This design was run with modified .lib files in place of the original ASAP7 PDK's. Gate delays, capacitances and power were changed (see the excerpt below), so these are not the results of the original ASAP7. The PDK's .lef, .gds and wire RC files are unchanged.

File: config.mk
export PLATFORM = asap7
export DESIGN_NAME = uart_tx
export DESIGN_NICKNAME = d
export VERILOG_FILES = /design/src/rtl/uart_tx_pkg.sv /design/src/rtl/uart_baud_gen.sv /design/src/rtl/uart_tx.sv
export SDC_FILE = /design/constraint.sdc
export NUM_CORES = 1
export LEC_CHECK = 0
export BC_NLDM_LIB_FILES = /design/modified/asap7sc7p5t_AO_RVT_FF_nldm_211120.lib /design/modified/asap7sc7p5t_INVBUF_RVT_FF_nldm_220122.lib /design/modified/asap7sc7p5t_OA_RVT_FF_nldm_211120.lib /design/modified/asap7sc7p5t_SIMPLE_RVT_FF_nldm_211120.lib /design/modified/asap7sc7p5t_SEQ_RVT_FF_nldm_220123.lib
export BUFFER_PORTS_ARGS = -buffer_cell BUFx4_ASAP7_75t_R
export CAP_MARGIN = 20
export CORE_MARGIN = 1.5
export CORE_UTILIZATION = 56
export CORNER = BC
export CTS_CLUSTER_DIAMETER = 15
export CTS_CLUSTER_SIZE = 40
export DETAILED_ROUTE_END_ITERATION = 12
export HOLD_SLACK_MARGIN = 3.0
export PLACE_DENSITY_LB_ADDON = 0.3
export SYNTH_ARGS = -nofsm -noshare
export SYNTH_HDL_FRONTEND = slang
export SYNTH_SLANG_ARGS = --single-unit
File: constraint.sdc
# times in ps, capacitances in fF
create_clock -name clk -period 280 [get_ports clk]
set_input_delay 14 -clock clk [delete_from_list [all_inputs] [get_ports clk]]
set_output_delay 14 -clock clk [all_outputs]
set_load 1 [all_outputs]
File: src/rtl/uart_tx_pkg.sv
// Shared UART definitions: system clock rate, width helper, bit-period rule, TX state encoding.
`default_nettype none

package uart_tx_pkg;

  localparam int CLK_FREQ = 50000000;

  typedef enum logic [1:0] {
    ST_IDLE  = 2'd0,
    ST_START = 2'd1,
    ST_DATA  = 2'd2,
    ST_STOP  = 2'd3
  } tx_state_t;

  // Number of bits needed to hold 0..value-1 (never less than 1).
  function automatic int clogb2(input int value);
    int r;
    r = 0;
    for (int i = 0; i < 31; i++) begin
      if ((1 << i) < value) r = i + 1;
    end
    if (r == 0) r = 1;
    return r;
  endfunction

  function automatic int bit_period(input int baud);
    return CLK_FREQ / baud;
  endfunction

endpackage

`default_nettype wire

File: src/rtl/uart_baud_gen.sv
// Synchronous-reset bit-period counter: counts while enabled, wraps on its last count.
`default_nettype none

module uart_baud_gen
  import uart_tx_pkg::*;
#(
  parameter int cnt_max = 5208
) (
  input  logic                        clk,
  input  logic                        rst_n,
  input  logic                        en,
  input  logic                        clr,
  output logic [clogb2(cnt_max)-1:0]  cnt,
  output logic                        cnt_end
);

  localparam int CNT_W = clogb2(cnt_max);
  localparam logic [CNT_W-1:0] CNT_LAST = CNT_W'(cnt_max - 1);

  logic [CNT_W-1:0] cnt_q;

  always_ff @(posedge clk) begin
    if (!rst_n || clr || cnt_end) begin
      cnt_q <= '0;
    end else if (en) begin
      cnt_q <= cnt_q + 1'b1;
    end
  end

  assign cnt     = cnt_q;
  assign cnt_end = (cnt_q == CNT_LAST);

endmodule

`default_nettype wire

File: src/rtl/uart_tx.sv
// UART transmitter: valid/ready word in, start bit + LSB-first data + one stop bit out on tx.
`default_nettype none

module uart_tx
  import uart_tx_pkg::*;
#(
  parameter int datawidth = 5,
  parameter int Baudrate  = 9600
) (
  input  logic                 clk,
  input  logic                 rst_n,
  input  logic [datawidth-1:0] tx_data,
  input  logic                 tx_valid,
  output logic                 tx_ready,
  output logic                 tx,
  output logic                 tx_busy,
  output logic                 tx_done
);

  localparam int cnt_max1 = bit_period(Baudrate);
  localparam int CNT_W    = clogb2(cnt_max1);
  localparam int IDX_W    = clogb2(datawidth + 1);
  localparam logic [IDX_W-1:0] IDX_LAST = IDX_W'(datawidth - 1);

  tx_state_t              state_q;
  logic [datawidth-1:0]   shift_q;
  logic [datawidth-1:0]   shift_d;
  logic [IDX_W-1:0]       idx_q;
  logic                   tx_q;
  logic                   ready_q;
  logic                   busy_q;
  logic                   done_q;
  logic                   baud_end;
  logic [CNT_W-1:0]       baud_cnt_unused;

  uart_baud_gen #(
    .cnt_max (cnt_max1)
  ) u_baud (
    .clk     (clk),
    .rst_n   (rst_n),
    .en      (busy_q),
    .clr     (state_q == ST_IDLE),
    .cnt     (baud_cnt_unused),
    .cnt_end (baud_end)
  );

  assign shift_d = shift_q >> 1;

  always_ff @(posedge clk) begin
    if (!rst_n) begin
      state_q <= ST_IDLE;
      shift_q <= '0;
      idx_q   <= '0;
      tx_q    <= 1'b1;
      ready_q <= 1'b1;
      busy_q  <= 1'b0;
      done_q  <= 1'b0;
    end else begin
      done_q <= 1'b0;
      case (state_q)
        ST_IDLE: begin
          if (tx_valid && ready_q) begin
            state_q <= ST_START;
            shift_q <= tx_data;
            tx_q    <= 1'b0;
            ready_q <= 1'b0;
            busy_q  <= 1'b1;
          end
        end
        ST_START: begin
          if (baud_end) begin
            state_q <= ST_DATA;
            idx_q   <= '0;
            tx_q    <= shift_q[0];
          end
        end
        ST_DATA: begin
          if (baud_end) begin
            if (idx_q == IDX_LAST) begin
              state_q <= ST_STOP;
              tx_q    <= 1'b1;
            end else begin
              shift_q <= shift_d;
              tx_q    <= shift_d[0];
              idx_q   <= idx_q + 1'b1;
            end
          end
        end
        ST_STOP: begin
          // Ready rises with done so a held tx_valid restarts after one idle clock.
          if (baud_end) begin
            state_q <= ST_IDLE;
            ready_q <= 1'b1;
            busy_q  <= 1'b0;
            done_q  <= 1'b1;
          end
        end
        default: state_q <= ST_IDLE;
      endcase
    end
  end

  assign tx       = tx_q;
  assign tx_ready = ready_q;
  assign tx_busy  = busy_q;
  assign tx_done  = done_q;

endmodule

`default_nettype wire

File: asap7_excerpts/config.mk
# Excerpt of asap7/config.mk
# A value set with ?= is a default, which the design's own settings replace.
export DONT_USE_CELLS          = *x1p*_ASAP7* *xp*_ASAP7*
export DONT_USE_CELLS          += SDF* ICG*
export IO_PLACER_H             ?= M4
export IO_PLACER_V             ?= M5
export PLACE_DENSITY ?= 0.60
export MIN_ROUTING_LAYER       ?= M2
export MIN_CLK_ROUTING_LAYER   ?= M4
export MAX_ROUTING_LAYER       ?= M7
File: asap7_excerpts/tech.lef
# Excerpt of asap7/lef/asap7_tech_1x_201209.lef
LAYER M1
  TYPE ROUTING ;
  DIRECTION VERTICAL ;
  PITCH 0.036 ;
  WIDTH 0.018 ;
END M1
LAYER M2
  TYPE ROUTING ;
  DIRECTION HORIZONTAL ;
  WIDTH 0.018 ;
  PITCH 0.045 0.036 ;
END M2
LAYER M3
  TYPE ROUTING ;
  DIRECTION VERTICAL ;
  PITCH 0.036 ;
  WIDTH 0.018 ;
END M3
LAYER M4
  TYPE ROUTING ;
  DIRECTION HORIZONTAL ;
  PITCH 0.048 ;
  WIDTH 0.024 ;
END M4
LAYER M5
  TYPE ROUTING ;
  DIRECTION VERTICAL ;
  PITCH 0.048 ;
  WIDTH 0.024 ;
END M5
LAYER M6
  TYPE ROUTING ;
  DIRECTION HORIZONTAL ;
  PITCH 0.064 ;
  WIDTH 0.032 ;
END M6
LAYER M7
  TYPE ROUTING ;
  DIRECTION VERTICAL ;
  PITCH 0.064 ;
  WIDTH 0.032 ;
  TYPE ROUTING ;
  DIRECTION VERTICAL ;
END M7
# Excerpt of asap7/lef/asap7sc7p5t_28_R_1x_220121a.lef
SITE asap7sc7p5t
  CLASS CORE ;
  SIZE 0.054 BY 0.270 ;
END asap7sc7p5t
File: asap7_excerpts/setRC.tcl
# Excerpt of asap7/setRC.tcl
# kohm/um and fF/um, for estimates until the routed wires are extracted.
set_layer_rc -layer M2 -resistance 4.62311E-02 -capacitance 1.84542E-01
set_layer_rc -layer M3 -resistance 3.63251E-02 -capacitance 1.53955E-01
set_layer_rc -layer M4 -resistance 2.03083E-02 -capacitance 1.89434E-01
set_layer_rc -layer M5 -resistance 1.93005E-02 -capacitance 1.71593E-01
set_layer_rc -layer M6 -resistance 1.18619E-02 -capacitance 1.76146E-01
set_layer_rc -layer M7 -resistance 1.25311E-02 -capacitance 1.47030E-01
set_wire_rc -signal -resistance 3.23151E-02 -capacitance 1.73323E-01
set_wire_rc -clock -resistance 5.13971E-02 -capacitance 1.44549E-01
File: asap7_excerpts/modified/cells.lib
/* Modified .lib (not the original ASAP7 values) */
/* Excerpt of the modified library that the flow read. It holds, for a selection of cell families,
   the type with the most total area after synthesis of run 1. Some cells of the worst setup path
   after synthesis of run 1 are included. Some of that path's arcs have their delay table, with only
   the index points near the path's slews and loads. Where several tables fit an arc's edges, the
   slowest sets its delay; tables that set no delay on this path are left out. The other tables are
   samples, cut to their first index points. All files have the units and conditions of the first.
   Other cells, attributes and tables are omitted. */
/* /design/modified/asap7sc7p5t_AO_RVT_FF_nldm_211120.lib (modified) */
library (asap7sc7p5t_AO_RVT_FF_nldm_211120) {
  delay_model : table_lookup;
  capacitive_load_unit (1,ff);
  leakage_power_unit : "1pW";
  time_unit : "1ps";
  voltage_unit : "1V";
  nom_voltage : 0.77;
  lu_table_template (delay_template_7x7_x1) {
    variable_1 : input_net_transition;
    variable_2 : total_output_net_capacitance;
  }
  cell (AO21x1_ASAP7_75t_R) {
    area : 0.08748;
    leakage_power () {
      value : 104.159;
    }
    pin (Y) {
      direction : output;
      function : "(A1 * A2) + (B)";
      timing () {
        related_pin : "A1";
        timing_sense : positive_unate;
        timing_type : combinational;
        cell_rise (delay_template_7x7_x1) {
          index_1 ("5, 10");
          index_2 ("0.72, 1.44");
          values ( \
            "13.9052, 16.4704", \
            "14.8953, 17.4647" \
          );
        }
      }
    }
    pin (A1) {
      direction : input;
      capacitance : 0.551807;
    }
    pin (A2) {
      direction : input;
      capacitance : 0.564414;
    }
    pin (B) {
      direction : input;
      capacitance : 0.564672;
    }
  }
}
/* /design/modified/asap7sc7p5t_INVBUF_RVT_FF_nldm_220122.lib (modified) */
library (asap7sc7p5t_INVBUF_RVT_FF_nldm_211120) {
  lu_table_template (delay_template_7x7_x1) {
    variable_1 : input_net_transition;
    variable_2 : total_output_net_capacitance;
  }
  power_lut_template (power_template_7x7_x1) {
    variable_1 : input_transition_time;
    variable_2 : total_output_net_capacitance;
  }
  cell (BUFx2_ASAP7_75t_R) {
    area : 0.0729;
    leakage_power () {
      value : 55.6663;
    }
    pin (Y) {
      direction : output;
      function : "A";
    }
    pin (A) {
      direction : input;
      capacitance : 0.438552;
    }
  }
  cell (BUFx6f_ASAP7_75t_R) {
    area : 0.1458;
    pin (Y) {
      direction : output;
      function : "A";
      timing () {
        related_pin : "A";
        timing_sense : positive_unate;
        timing_type : combinational;
        cell_rise (delay_template_7x7_x1) {
          index_1 ("10, 20, 40, 80");
          index_2 ("2.88, 5.76, 11.52, 23.04");
          values ( \
            "21.0461, 23.8347, 28.6395, 37.538", \
            "25.2292, 28.0502, 32.8758, 41.8282", \
            "30.9599, 33.86, 38.8065, 47.7558", \
            "38.392, 41.4642, 46.5759, 55.5392" \
          );
        }
      }
    }
    pin (A) {
      direction : input;
      capacitance : 1.0132;
    }
  }
  cell (INVx1_ASAP7_75t_R) {
    area : 0.04374;
    leakage_power () {
      value : 40.4441;
    }
    pin (Y) {
      direction : output;
      function : "!A";
      timing () {
        related_pin : "A";
        timing_sense : negative_unate;
        timing_type : combinational;
        cell_rise (delay_template_7x7_x1) {
          index_1 ("5, 10, 20");
          index_2 ("0.72, 1.44, 2.88");
          values ( \
            "6.53804, 9.02404, 13.892", \
            "8.3986, 11.141, 15.987", \
            "11.0317, 14.6743, 20.4144" \
          );
        }
      }
      internal_power () {
        related_pin : "A";
        rise_power (power_template_7x7_x1) {
          index_1 ("5, 10, 20");
          index_2 ("0.72, 1.44");
          values ( \
            "0.151431, 0.15596", \
            "0.145802, 0.148527", \
            "0.147768, 0.148833" \
          );
        }
      }
    }
    pin (A) {
      direction : input;
      capacitance : 0.533298;
    }
  }
}
/* /design/modified/asap7sc7p5t_OA_RVT_FF_nldm_211120.lib (modified) */
library (asap7sc7p5t_OA_RVT_FF_nldm_211120) {
  lu_table_template (delay_template_7x7_x1) {
    variable_1 : input_net_transition;
    variable_2 : total_output_net_capacitance;
  }
  cell (OA211x2_ASAP7_75t_R) {
    area : 0.11664;
    leakage_power () {
      value : 123.054;
    }
    pin (Y) {
      direction : output;
      function : "(A1 * B * C) + (A2 * B * C)";
      timing () {
        related_pin : "C";
        timing_sense : positive_unate;
        timing_type : combinational;
        when : "(A1 * !A2 * B)";
        cell_rise (delay_template_7x7_x1) {
          index_1 ("10, 20, 40");
          index_2 ("2.88, 5.76, 11.52");
          values ( \
            "32.6692, 39.2152, 50.6214", \
            "34.5096, 41.0414, 52.455", \
            "37.4802, 44.0989, 55.5932" \
          );
        }
      }
    }
    pin (A1) {
      direction : input;
      capacitance : 0.584459;
    }
    pin (A2) {
      direction : input;
      capacitance : 0.616053;
    }
    pin (B) {
      direction : input;
      capacitance : 0.471978;
    }
    pin (C) {
      direction : input;
      capacitance : 0.483042;
    }
  }
}
/* /design/modified/asap7sc7p5t_SIMPLE_RVT_FF_nldm_211120.lib (modified) */
library (asap7sc7p5t_SIMPLE_RVT_FF_nldm_250407) {
  lu_table_template (delay_template_7x7) {
    variable_1 : input_net_transition;
    variable_2 : total_output_net_capacitance;
  }
  power_lut_template (power_template_7x7) {
    variable_1 : input_transition_time;
    variable_2 : total_output_net_capacitance;
  }
  cell (AND3x1_ASAP7_75t_R) {
    area : 0.08748;
    cell_leakage_power : 59.3237;
    leakage_power () {
      value : 59.3237;
    }
    pin (Y) {
      direction : output;
      function : "(A * B * C)";
      internal_power () {
        related_pin : "C";
        rise_power (power_template_7x7) {
          index_1 ("5, 10");
          index_2 ("0.72, 1.44, 2.88");
          values ( \
            "0.286079, 0.293848, 0.303223", \
            "0.277643, 0.285328, 0.294732" \
          );
        }
      }
    }
    pin (A) {
      direction : input;
      capacitance : 0.666388;
    }
    pin (B) {
      direction : input;
      capacitance : 0.624696;
    }
    pin (C) {
      direction : input;
      capacitance : 0.658325;
    }
  }
  cell (AND3x2_ASAP7_75t_R) {
    area : 0.10206;
    pin (Y) {
      direction : output;
      function : "(A * B * C)";
      timing () {
        related_pin : "A";
        timing_sense : positive_unate;
        timing_type : combinational;
        cell_rise (delay_template_7x7) {
          index_1 ("10, 20");
          index_2 ("1.44, 2.88, 5.76");
          values ( \
            "32.2584, 36.7387, 44.1691", \
            "36.5128, 40.9673, 48.3846" \
          );
        }
      }
    }
    pin (A) {
      direction : input;
      capacitance : 0.667209;
    }
    pin (B) {
      direction : input;
      capacitance : 0.624582;
    }
    pin (C) {
      direction : input;
      capacitance : 0.658428;
    }
  }
  cell (NAND2x1_ASAP7_75t_R) {
    area : 0.08748;
    cell_leakage_power : 46.7346;
    leakage_power () {
      value : 46.7346;
    }
    pin (Y) {
      direction : output;
      function : "(!A) + (!B)";
    }
    pin (A) {
      direction : input;
      capacitance : 1.06819;
    }
    pin (B) {
      direction : input;
      capacitance : 1.06974;
    }
  }
  cell (NAND3x2_ASAP7_75t_R) {
    area : 0.2916;
    pin (Y) {
      direction : output;
      function : "(!A) + (!B) + (!C)";
      timing () {
        related_pin : "C";
        timing_sense : negative_unate;
        timing_type : combinational;
        cell_rise (delay_template_7x7) {
          index_1 ("20, 40, 80");
          index_2 ("1.44, 2.88, 5.76");
          values ( \
            "25.0037, 28.3547, 34.746", \
            "33.5286, 37.7766, 45.2381", \
            "46.0718, 51.6594, 61.1654" \
          );
        }
      }
    }
    pin (A) {
      direction : input;
      capacitance : 2.86219;
    }
    pin (B) {
      direction : input;
      capacitance : 2.79273;
    }
    pin (C) {
      direction : input;
      capacitance : 2.59113;
    }
  }
  cell (NOR3x2_ASAP7_75t_R) {
    area : 0.2916;
    cell_leakage_power : 105.701;
    leakage_power () {
      value : 105.701;
    }
    pin (Y) {
      direction : output;
      function : "(!A * !B * !C)";
      timing () {
        related_pin : "C";
        timing_sense : negative_unate;
        timing_type : combinational;
        cell_fall (delay_template_7x7) {
          index_1 ("10, 20");
          index_2 ("1.44, 2.88, 5.76");
          values ( \
            "15.3702, 18.0622, 23.1471", \
            "19.5024, 22.3705, 27.5182" \
          );
        }
      }
    }
    pin (A) {
      direction : input;
      capacitance : 2.4654;
    }
    pin (B) {
      direction : input;
      capacitance : 2.41012;
    }
    pin (C) {
      direction : input;
      capacitance : 2.2371;
    }
  }
  cell (OR3x1_ASAP7_75t_R) {
    area : 0.08748;
    cell_leakage_power : 47.3244;
    leakage_power () {
      value : 47.3244;
    }
    pin (Y) {
      direction : output;
      function : "(A) + (B) + (C)";
    }
    pin (A) {
      direction : input;
      capacitance : 0.673306;
    }
    pin (B) {
      direction : input;
      capacitance : 0.631583;
    }
    pin (C) {
      direction : input;
      capacitance : 0.665656;
    }
  }
  cell (OR4x1_ASAP7_75t_R) {
    area : 0.10206;
    pin (Y) {
      direction : output;
      function : "(A) + (B) + (C) + (D)";
      timing () {
        related_pin : "C";
        timing_sense : positive_unate;
        timing_type : combinational;
        cell_rise (delay_template_7x7) {
          index_1 ("5, 10, 20");
          index_2 ("1.44, 2.88");
          values ( \
            "14.0253, 18.2376", \
            "15.6463, 19.8727", \
            "18.2098, 22.4475" \
          );
        }
      }
    }
    pin (A) {
      direction : input;
      capacitance : 0.676638;
    }
    pin (B) {
      direction : input;
      capacitance : 0.632054;
    }
    pin (C) {
      direction : input;
      capacitance : 0.630704;
    }
    pin (D) {
      direction : input;
      capacitance : 0.649356;
    }
  }
  cell (XNOR2x2_ASAP7_75t_R) {
    area : 0.16038;
    cell_leakage_power : 200.675;
    leakage_power () {
      value : 200.675;
    }
    pin (Y) {
      direction : output;
      function : "(A * B) + (!A * !B)";
      timing () {
        related_pin : "A";
        timing_sense : non_unate;
        timing_type : combinational;
        cell_rise (delay_template_7x7) {
          index_1 ("5, 10");
          index_2 ("1.44, 2.88");
          values ( \
            "24.8824, 27.6032", \
            "26.2688, 28.9962" \
          );
        }
      }
    }
    pin (A) {
      direction : input;
      capacitance : 1.04977;
    }
    pin (B) {
      direction : input;
      capacitance : 0.98391;
    }
  }
}
/* /design/modified/asap7sc7p5t_SEQ_RVT_FF_nldm_220123.lib (modified) */
library (asap7sc7p5t_SEQ_RVT_FF_nldm_220123) {
  lu_table_template (delay_template_7x7) {
    variable_1 : input_net_transition;
    variable_2 : total_output_net_capacitance;
  }
  power_lut_template (passive_power_template_7x1) {
    variable_1 : input_transition_time;
  }
  cell (DFFHQNx1_ASAP7_75t_R) {
    area : 0.2916;
    leakage_power () {
      value : 135.628;
    }
    pin (QN) {
      direction : output;
      function : "IQN";
      timing () {
        related_pin : "CLK";
        timing_sense : non_unate;
        timing_type : rising_edge;
        cell_rise (delay_template_7x7) {
          index_1 ("5, 10");
          index_2 ("0.72, 1.44");
          values ( \
            "33.7549, 37.0862", \
            "35.3278, 38.6193" \
          );
        }
      }
    }
    pin (CLK) {
      direction : input;
      capacitance : 0.52723;
      internal_power () {
        when : "(!D * !QN)";
        fall_power (passive_power_template_7x1) {
          index_1 ("5, 10");
          values ( \
            "0.430663, 0.427187" \
          );
        }
      }
    }
    pin (D) {
      direction : input;
      capacitance : 0.627563;
    }
    ff (IQN,IQNN) {
      clocked_on : "CLK";
      next_state : "!D";
    }
  }
}
Results with the modified .lib:
### Use of the excerpt's cells after synthesis of run 1

Instances and area:

| library cell | number | total area (um^2) |
|---|---|---|
| DFFHQNx1 | 27 | 7.873 |
| AND3x1 | 18 | 1.575 |
| INVx1 | 22 | 0.962 |
| NAND2x1 | 11 | 0.962 |
| OR3x1 | 10 | 0.875 |
| OA211x2 | 7 | 0.816 |
| AO21x1 | 7 | 0.612 |
| OR4x1 | 5 | 0.510 |
| BUFx2 | 6 | 0.437 |
| XNOR2x2 | 2 | 0.321 |
| BUFx6f | 2 | 0.292 |
| NAND3x2 | 1 | 0.292 |
| NOR3x2 | 1 | 0.292 |
| AND3x2 | 1 | 0.102 |
| types not in the excerpt (19) | 46 | 5.205 |
| all cells | 166 | 21.126 |

### Cell delays on the worst setup path before layout of run 1

OpenSTA, ideal clock, no wires.

| start of the path | value |
|---|---|
| kind | register -> register |
| launch clock arrival | 0.0 ps |

Arc by arc:

| library cell | timing arc | edges | slew at the input (ps) | load (fF) | cell delay (ps) |
|---|---|---|---|---|---|
| DFFHQNx1 | CLK -> QN | rise -> rise | 0.0 | 1.01 | 33.6 |
| BUFx6f | A -> Y | rise -> rise | 14.6 | 3.99 | 24.0 |
| OR4x1 | C -> Y | rise -> rise | 12.5 | 2.15 | 18.4 |
| NOR3x2 | C -> Y | rise -> fall | 16.6 | 3.13 | 21.3 |
| NAND3x2 | C -> Y | fall -> rise | 27.2 | 3.69 | 33.7 |
| OA211x2 | C -> Y | rise -> rise | 38.8 | 3.01 | 37.6 |
| BUFx6f | A -> Y | rise -> rise | 21.1 | 8.11 | 30.4 |
| AND3x2 | A -> Y | rise -> rise | 19.5 | 0.63 | 33.8 |

| end of the path | value |
|---|---|
| data arrival time | 232.7 ps |
| data required time | 265.2 ps |
| path slack | 32.5 ps |

Results with the modified .lib:
==> results of run 1 <==
-- kinds of logic (layout without fill, tap and decap cells) --
group | after synthesis | count (layout) | synth area share [%]
compound gates | 32 | 32 | 17.60
xor+xnor | 3 | 3 | 2.277
buf+inv | 31 | 41 | 8.282
flops | 27 | 27 | 37.27
simple gates | 73 | 73 | 34.58
-- layout by cell type, fill, tap and decap left out --
cell	count
DFFHQNx1	27
INVx1	22
AND3x1	18
NAND2x1	11
BUFx4	11
OR3x1	10
OR2x2	8
OA211x2	7
AO21x1	7
OR4x1	5
AND2x2	5
OA21x2	5
BUFx2	5
OR5x1	4
OAI21x1	4
AND2x4	3
NOR2x1	2
AO221x1	2
AND4x1	2
AOI21x1	2
XNOR2x2	2
INVx2	1
AND4x2	1
NOR3x2	1
NAND3x2	1
AO33x2	1
AOI211x1	1
AOI221x1	1
OA22x2	1
AO32x1	1
AND3x2	1
XOR2x2	1
NOR3x1	1
BUFx5	1
BUFx3	1
-- routing by layer --
| layer | up-vias | track usage [%] | share of wire [%] |
|---|---|---|---|
| M1 | 596 | - | - |
| M2 | 760 | 10.71 | 39 |
| M3 | 53 | 11.14 | 54 |
| M4 | 13 | 1.237 | 4.9 |
| M5 | 0 | 1.578 | 2.3 |
| M6 | 0 | 0 | 0 |
| M7 | - | 0 | 0 |
-- layout make-up --
type / count / area, sq um
clock buffers: 4 / 0.3353
fillers: 190 / 12.87
inverters: 23 / 1.021
multi-input cells: 108 / 11.50
flip-flops and latches: 27 / 7.873
well taps: 44 / 1.283
repair buffers: 14 / 1.356
-- through the flow --
stage	cell area [sq um]	cells	power, W	hold slack [ps]	setup WS, ps
floorplan	21.13	166	0.0001217	21.87	32.49
global placement	22.89	214	0.0001286	55.58	34.54
detailed placement	22.89	214	0.0001292	56.50	28.56
CTS	23.37	220	0.0001911	8.511	24.45
global route	23.37	220	0.0001968	6.495	15.12
finish	23.37	220	0.0001900	9.607	22.51
-- worst max-delay path: stages, from the launching register on --
cell,delay (ps)
DFFHQNx1,56
INVx1,18
AND3x1,34
NAND3x2,34
OA211x2,56
AND3x2,46
-- sequential cells by signal, indices dropped and copies added (netlist names) --
name	flops
u_baud.cnt	13
shift_q	5
idx_q	3
state_q	2
tx	1
tx_busy	1
tx_done	1
tx_ready	1
-- worst max-delay path by stage --
| stage | start | cells past startpoint | slack, ps | end |
|---|---|---|---|---|
| after floorplan | u_baud.cnt[6] | 7 | 32 | u_baud.cnt[12] |
| after global placement | u_baud.cnt[4] | 5 | 35 | u_baud.cnt[0] |
| after detailed placement | u_baud.cnt[4] | 5 | 29 | u_baud.cnt[0] |
| after CTS | u_baud.cnt[4] | 5 | 24 | u_baud.cnt[12] |
| after global routing | u_baud.cnt[4] | 5 | 15 | u_baud.cnt[12] |
| final | u_baud.cnt[4] | 5 | 23 | u_baud.cnt[12] |
-- power groups by stage --
| stage | sequential (W) | combinational [W] | clock, W |
|---|---|---|---|
| after CTS | 0.0000952 | 0.0000322 | 0.0000638 |
| after detailed placement | 0.0000977 | 0.0000315 | 0 |
| final | 0.0000951 | 0.0000320 | 0.0000629 |
| after global routing | 0.0000958 | 0.0000335 | 0.0000674 |
| after global placement | 0.0000975 | 0.0000310 | 0 |
| after floorplan | 0.0000947 | 0.0000270 | 0 |
-- Yosys cell counts, drive strengths merged (2+ instances only) --
| cell | n |
|---|---|
| BUF | 8 |
| AND4 | 3 |
| OR3 | 10 |
| AO21 | 7 |
| XNOR2 | 2 |
| DFFHQN | 27 |
| OA21 | 5 |
| NAND2 | 11 |
| OAI21 | 4 |
| INV | 23 |
| OR2 | 8 |
| AO221 | 2 |
| AND3 | 19 |
| AND2 | 8 |
| NOR2 | 2 |
| OR4 | 5 |
| OR5 | 4 |
| NOR3 | 2 |
| OA211 | 7 |
| AOI21 | 2 |
-- what timing repair did --
| item | in CTS | in global routing |
|---|---|---|
| hold endpoints to repair | 5 | 0 |
| gates resized for setup | 0 | 0 |
| hold buffers | 2 | 0 |
==> flow_metrics.tcl, run 1 <==
set metrics [dict create \
    cts_root_buf "BUFx2" \
    vias_per_cell 6.464 \
    grt_pass1_vias 1374 \
    finalWirelength_um 350 \
    setup.worst_path.class "flip-flop to flip-flop" \
    dp_hpwl_um 273.3 \
    cts_sinks 27 \
    max_freq_ghz 3.884 \
    core_area_sq_um 36.25 \
    min_period_ps 257.5 \
    ant_nets 0 \
    synth_fp_nets 174 \
    r2r-start "u_baud.cnt[4]" \
    max_cap_violations 0 \
    r2r_setup_slack_ps 23 \
    avgSynthCellArea_sq_um 0.1273 \
    status "finished, final reports clean" \
    worstSkewPairLatency_ps 62 \
    setup_violations 0 \
    final_layout_size_suffix_gt1_share_pct 31.82 \
    synth-seq-area-share_pct 37.27 \
    clockPowerShare_pct 33.1 \
    utilization_pct 64.48 \
    yosysTopAreaCellShare_pct 37.27 \
    gp_congestion 0.4713 \
    seq_power_share_pct 50.1 \
    worst-endpoint-arrival_ps 309 \
    finalNetCount 185 \
    port_buffers 11 \
    grt_overflow_total 0 \
    dieArea_sq_um 83.58 \
    grt_max_degree 16 \
    synth_cells 166 \
    crit_required_ps 331 \
    synthToLayoutAreaGrowth_pct 10.63 \
    ctsLongestPathBuffers 2 \
    r2r-end "u_baud.cnt[12]" \
    worst_pin_slew_ps 72.22 \
    m3_length_um 188 \
    ctsHtreeMaxLevel 1 \
    vias 1422 \
    min_to "tx_ready" \
    start_util_pct 58.29 \
    power.leakage_nw 12.48 \
    clock_skew_ps 5.051 \
    netSwitchingFraction_pct 33.05 \
    cts_made_buffers 3 \
    maxSlewViolCount 0 \
    grt_first_pass_wirelength_um 588 \
    yosysTopAreaCell "DFFHQNx1" \
    ys_warn_count 1 \
    cp-end-kind "flip-flop" \
    clkSlewWorstSetupHoldPaths_ps 52 \
    reg2reg_depth 5 \
    min_from "tx_valid" \
    synth_top_flop_cell "DFFHQNx1" \
    power.density_mw_per_mm2 8129 \
    die_x_um 9.142 \
    die_h_um 9.142 \
    routedWlPerCell_um 1.591 \
    drt_iter0_markers 4 \
    diodes 0 \
    setup_tns_ps 0 \
    drc 0 \
    final_hold_viol_count 0 \
    worstSetupStartpointType "flip-flop" \
    post-route-period-util_pct 91.96 \
    p_int_w 0.0001272 \
    std_cell_rows 22 \
    synth_area_sq_um 21.13 \
    grtUsageTotal_pct 5.142 \
    ioPinCount 12 \
    hp-class "primary input to flip-flop" \
    max-slew-margin-rel_pct 77.43 \
    rsz0062_at_grt "false" \
    ys_top_cells_by_area "DFFHQNx1, AND3x1, INVx1" \
    firstDrtPassIters 3 \
    wl_m4_um 17 \
    whs_path_depth 4 \
    async_flop_share_pct 0 \
    cts_tree "built" \
    wl_m2_um 136 \
    postCtsSetupBuffers 0 \
    ys_ff_latch 27 \
    vdd_drop_max_uv 2786 \
    cp_max_fo 13 \
    p_switching_w 0.00006279 \
    pwr-share-comb_pct 16.9 \
    yosys.cell_types.count 33 \
]
Power figures use the tool's default switching activity.
==> inputs of run 2 (changes only) <==
Settings changed: CORE_UTILIZATION 56 to 40.
Results with the modified .lib:
==> flow_metrics.tcl, run 2 (synthesis gave the netlist of run 1 again) <==
set metrics [dict create \
    m3_length_um 179 \
    reg2reg_depth 5 \
    use_m4_pct 1.376 \
    die_x_um 10.27 \
    drc 0 \
    worst_path_max_delay_cell "DFFHQNx1" \
    layout_commonest_cell "DFFHQNx1" \
    grt_pass1_vias 1397 \
    rsz0062_at_grt "false" \
    netSwitchingFraction_pct 33.66 \
    finalNetCount 185 \
    cp_max_fo 13 \
    std_cell_rows 26 \
    crit_required_ps 332 \
    postCtsSetupBuffers 0 \
    hold_slack_ps 6.943 \
    min_period_ps 258.0 \
    crit_path_cell_trace "INVx1 -> NOR3x2 -> NAND3x2 -> OA211x2 -> AND3x2" \
    maxSlewViolCount 0 \
    vdd_drop_max_uv 2045 \
    grtUsageTotal_pct 4.218 \
    cts_root_buf "BUFx2" \
    diodes 0 \
    drt_iter0_markers 26 \
    total_power_w 0.0001921 \
    grt_max_degree 16 \
    m2_usage_pct 9.070 \
    dieArea_sq_um 105.4 \
    m3_usage_pct 8.769 \
    final_layout_size_suffix_gt1_share_pct 31.82 \
    hp-class "primary input to flip-flop" \
    r2r_setup_slack_ps 22 \
    cts_hold_repair.buffers 2 \
    cts_sinks 27 \
    grt_first_pass_wirelength_um 611 \
    worstSetupStartpointType "flip-flop" \
    worst_pin_slew_ps 69.32 \
    ctsHtreeMaxLevel 1 \
    die_h_um 10.27 \
    setup_violations 0 \
    worstSetupEndpoint "u_baud.cnt[12]" \
    clkSlewWorstSetupHoldPaths_ps 56 \
    worstSkewPairLatency_ps 64 \
    finalWirelength_um 358 \
    firstDrtPassIters 5 \
    gp_congestion 0.5325 \
    wl_m4_um 19 \
    synthToLayoutAreaGrowth_pct 11.73 \
    power.density_mw_per_mm2 8136 \
    r2r-start "u_baud.cnt[11]" \
    power.leakage_nw 12.48 \
    grt_overflow_total 0 \
    final_hold_viol_count 0 \
    port_buffers 11 \
    vias 1439 \
    dp_hpwl_um 270 \
    mostFrequentLayoutCells "DFFHQNx1, INVx1, AND3x1, NAND2x1, BUFx4" \
    final.fill_count 255 \
    largest_reg_flops 13 \
    r2r-end "u_baud.cnt[12]" \
    setup_tns_ps 0 \
    max-slew-margin-rel_pct 78.34 \
    crit_start "u_baud.cnt[11]" \
    cts_tree "built" \
    routedWlPerCell_um 1.570 \
    core_area_sq_um 50.80 \
    setup.worst_path.class "flip-flop to flip-flop" \
    ctsLongestPathBuffers 2 \
    top_usage_layer "M2" \
    vias_per_cell 6.311 \
    status "finished, final reports clean" \
    post-route-period-util_pct 92.13 \
    worst-endpoint-arrival_ps 310 \
    max_freq_ghz 3.876 \
    cts-resized-gates 0 \
    wl_m2_um 145 \
    clock_skew_ps 6.057 \
    max_cap_violations 0 \
    clockPowerShare_pct 33.8 \
    p_switching_w 0.00006464 \
    pwr-share-comb_pct 16.7 \
    ioPinCount 12 \
    cpPeakStageDelay_ps 55 \
    cts_made_buffers 3 \
    start_util_pct 41.59 \
    seq_power_share_pct 49.6 \
    whs_path_depth 4 \
    p_int_w 0.0001274 \
    cp-end-kind "flip-flop" \
    ant_nets 0 \
]
## run 2: cell counts in the layout (fill, tap and decap cells not counted)
Identical to the previous run, type by type.
## run 2: power by group through the flow
stage | Combinational (W) | Clock (W) | Sequential (W)
floorplan | 0.0000270 | 0 | 0.0000947
global placement | 0.0000313 | 0 | 0.0000975
detailed placement | 0.0000314 | 0 | 0.0000976
CTS | 0.0000321 | 0.0000659 | 0.0000953
global route | 0.0000337 | 0.0000685 | 0.0000958
finish | 0.0000320 | 0.0000649 | 0.0000952
## run 2: worst min path at each step
stage	to	slack, ps	from
CTS	tx_ready	7	tx_valid
global placement	idx_q[2]	56	idx_q[2]
floorplan	idx_q[0]	22	rst_n
finish	tx_ready	7	tx_valid
global route	tx_ready	6	tx_valid
detailed placement	tx	58	tx
## run 2: metal layers
metal  part of all wire, %  vias up
M5                     3.6        0
M1                       -      596
M7                       0        -
M6                       0        0
M2                      41      768
M4                     5.3       10
M3                      50       65
## run 2: stage by stage
step	util [%]	setup WS, ps	instances	cell area [sq um]
2_1_floorplan	-	32.49	166	21.13
3_3_place_gp	45.52	33.67	222	23.12
3_5_place_dp	45.52	27.57	222	23.12
4_1_cts	46.47	20.58	228	23.61
5_1_grt	46.47	9.486	228	23.61
6_report	46.47	22.03	228	23.61
## run 2: worst max-delay path, delay by kind of cell, from the launching register on
family                 cells  cell delay [ps]
and+or+nand+nor            3              106
DFF                        1               55
AOI/OAI and AO/OA          1               55
buffers and inverters      1               28
## run 2: area by class of cell
type                       instances  area, sq um  share of cell area (%)
clock buffer                       4       0.3353                   1.421
tap                               52        1.516                   6.424
multi-input combinational        108        11.50                   48.73
timing repair buffer              14        1.356                   5.744
inverter                          23        1.021                   4.324
sequential                        27        7.873                   33.35
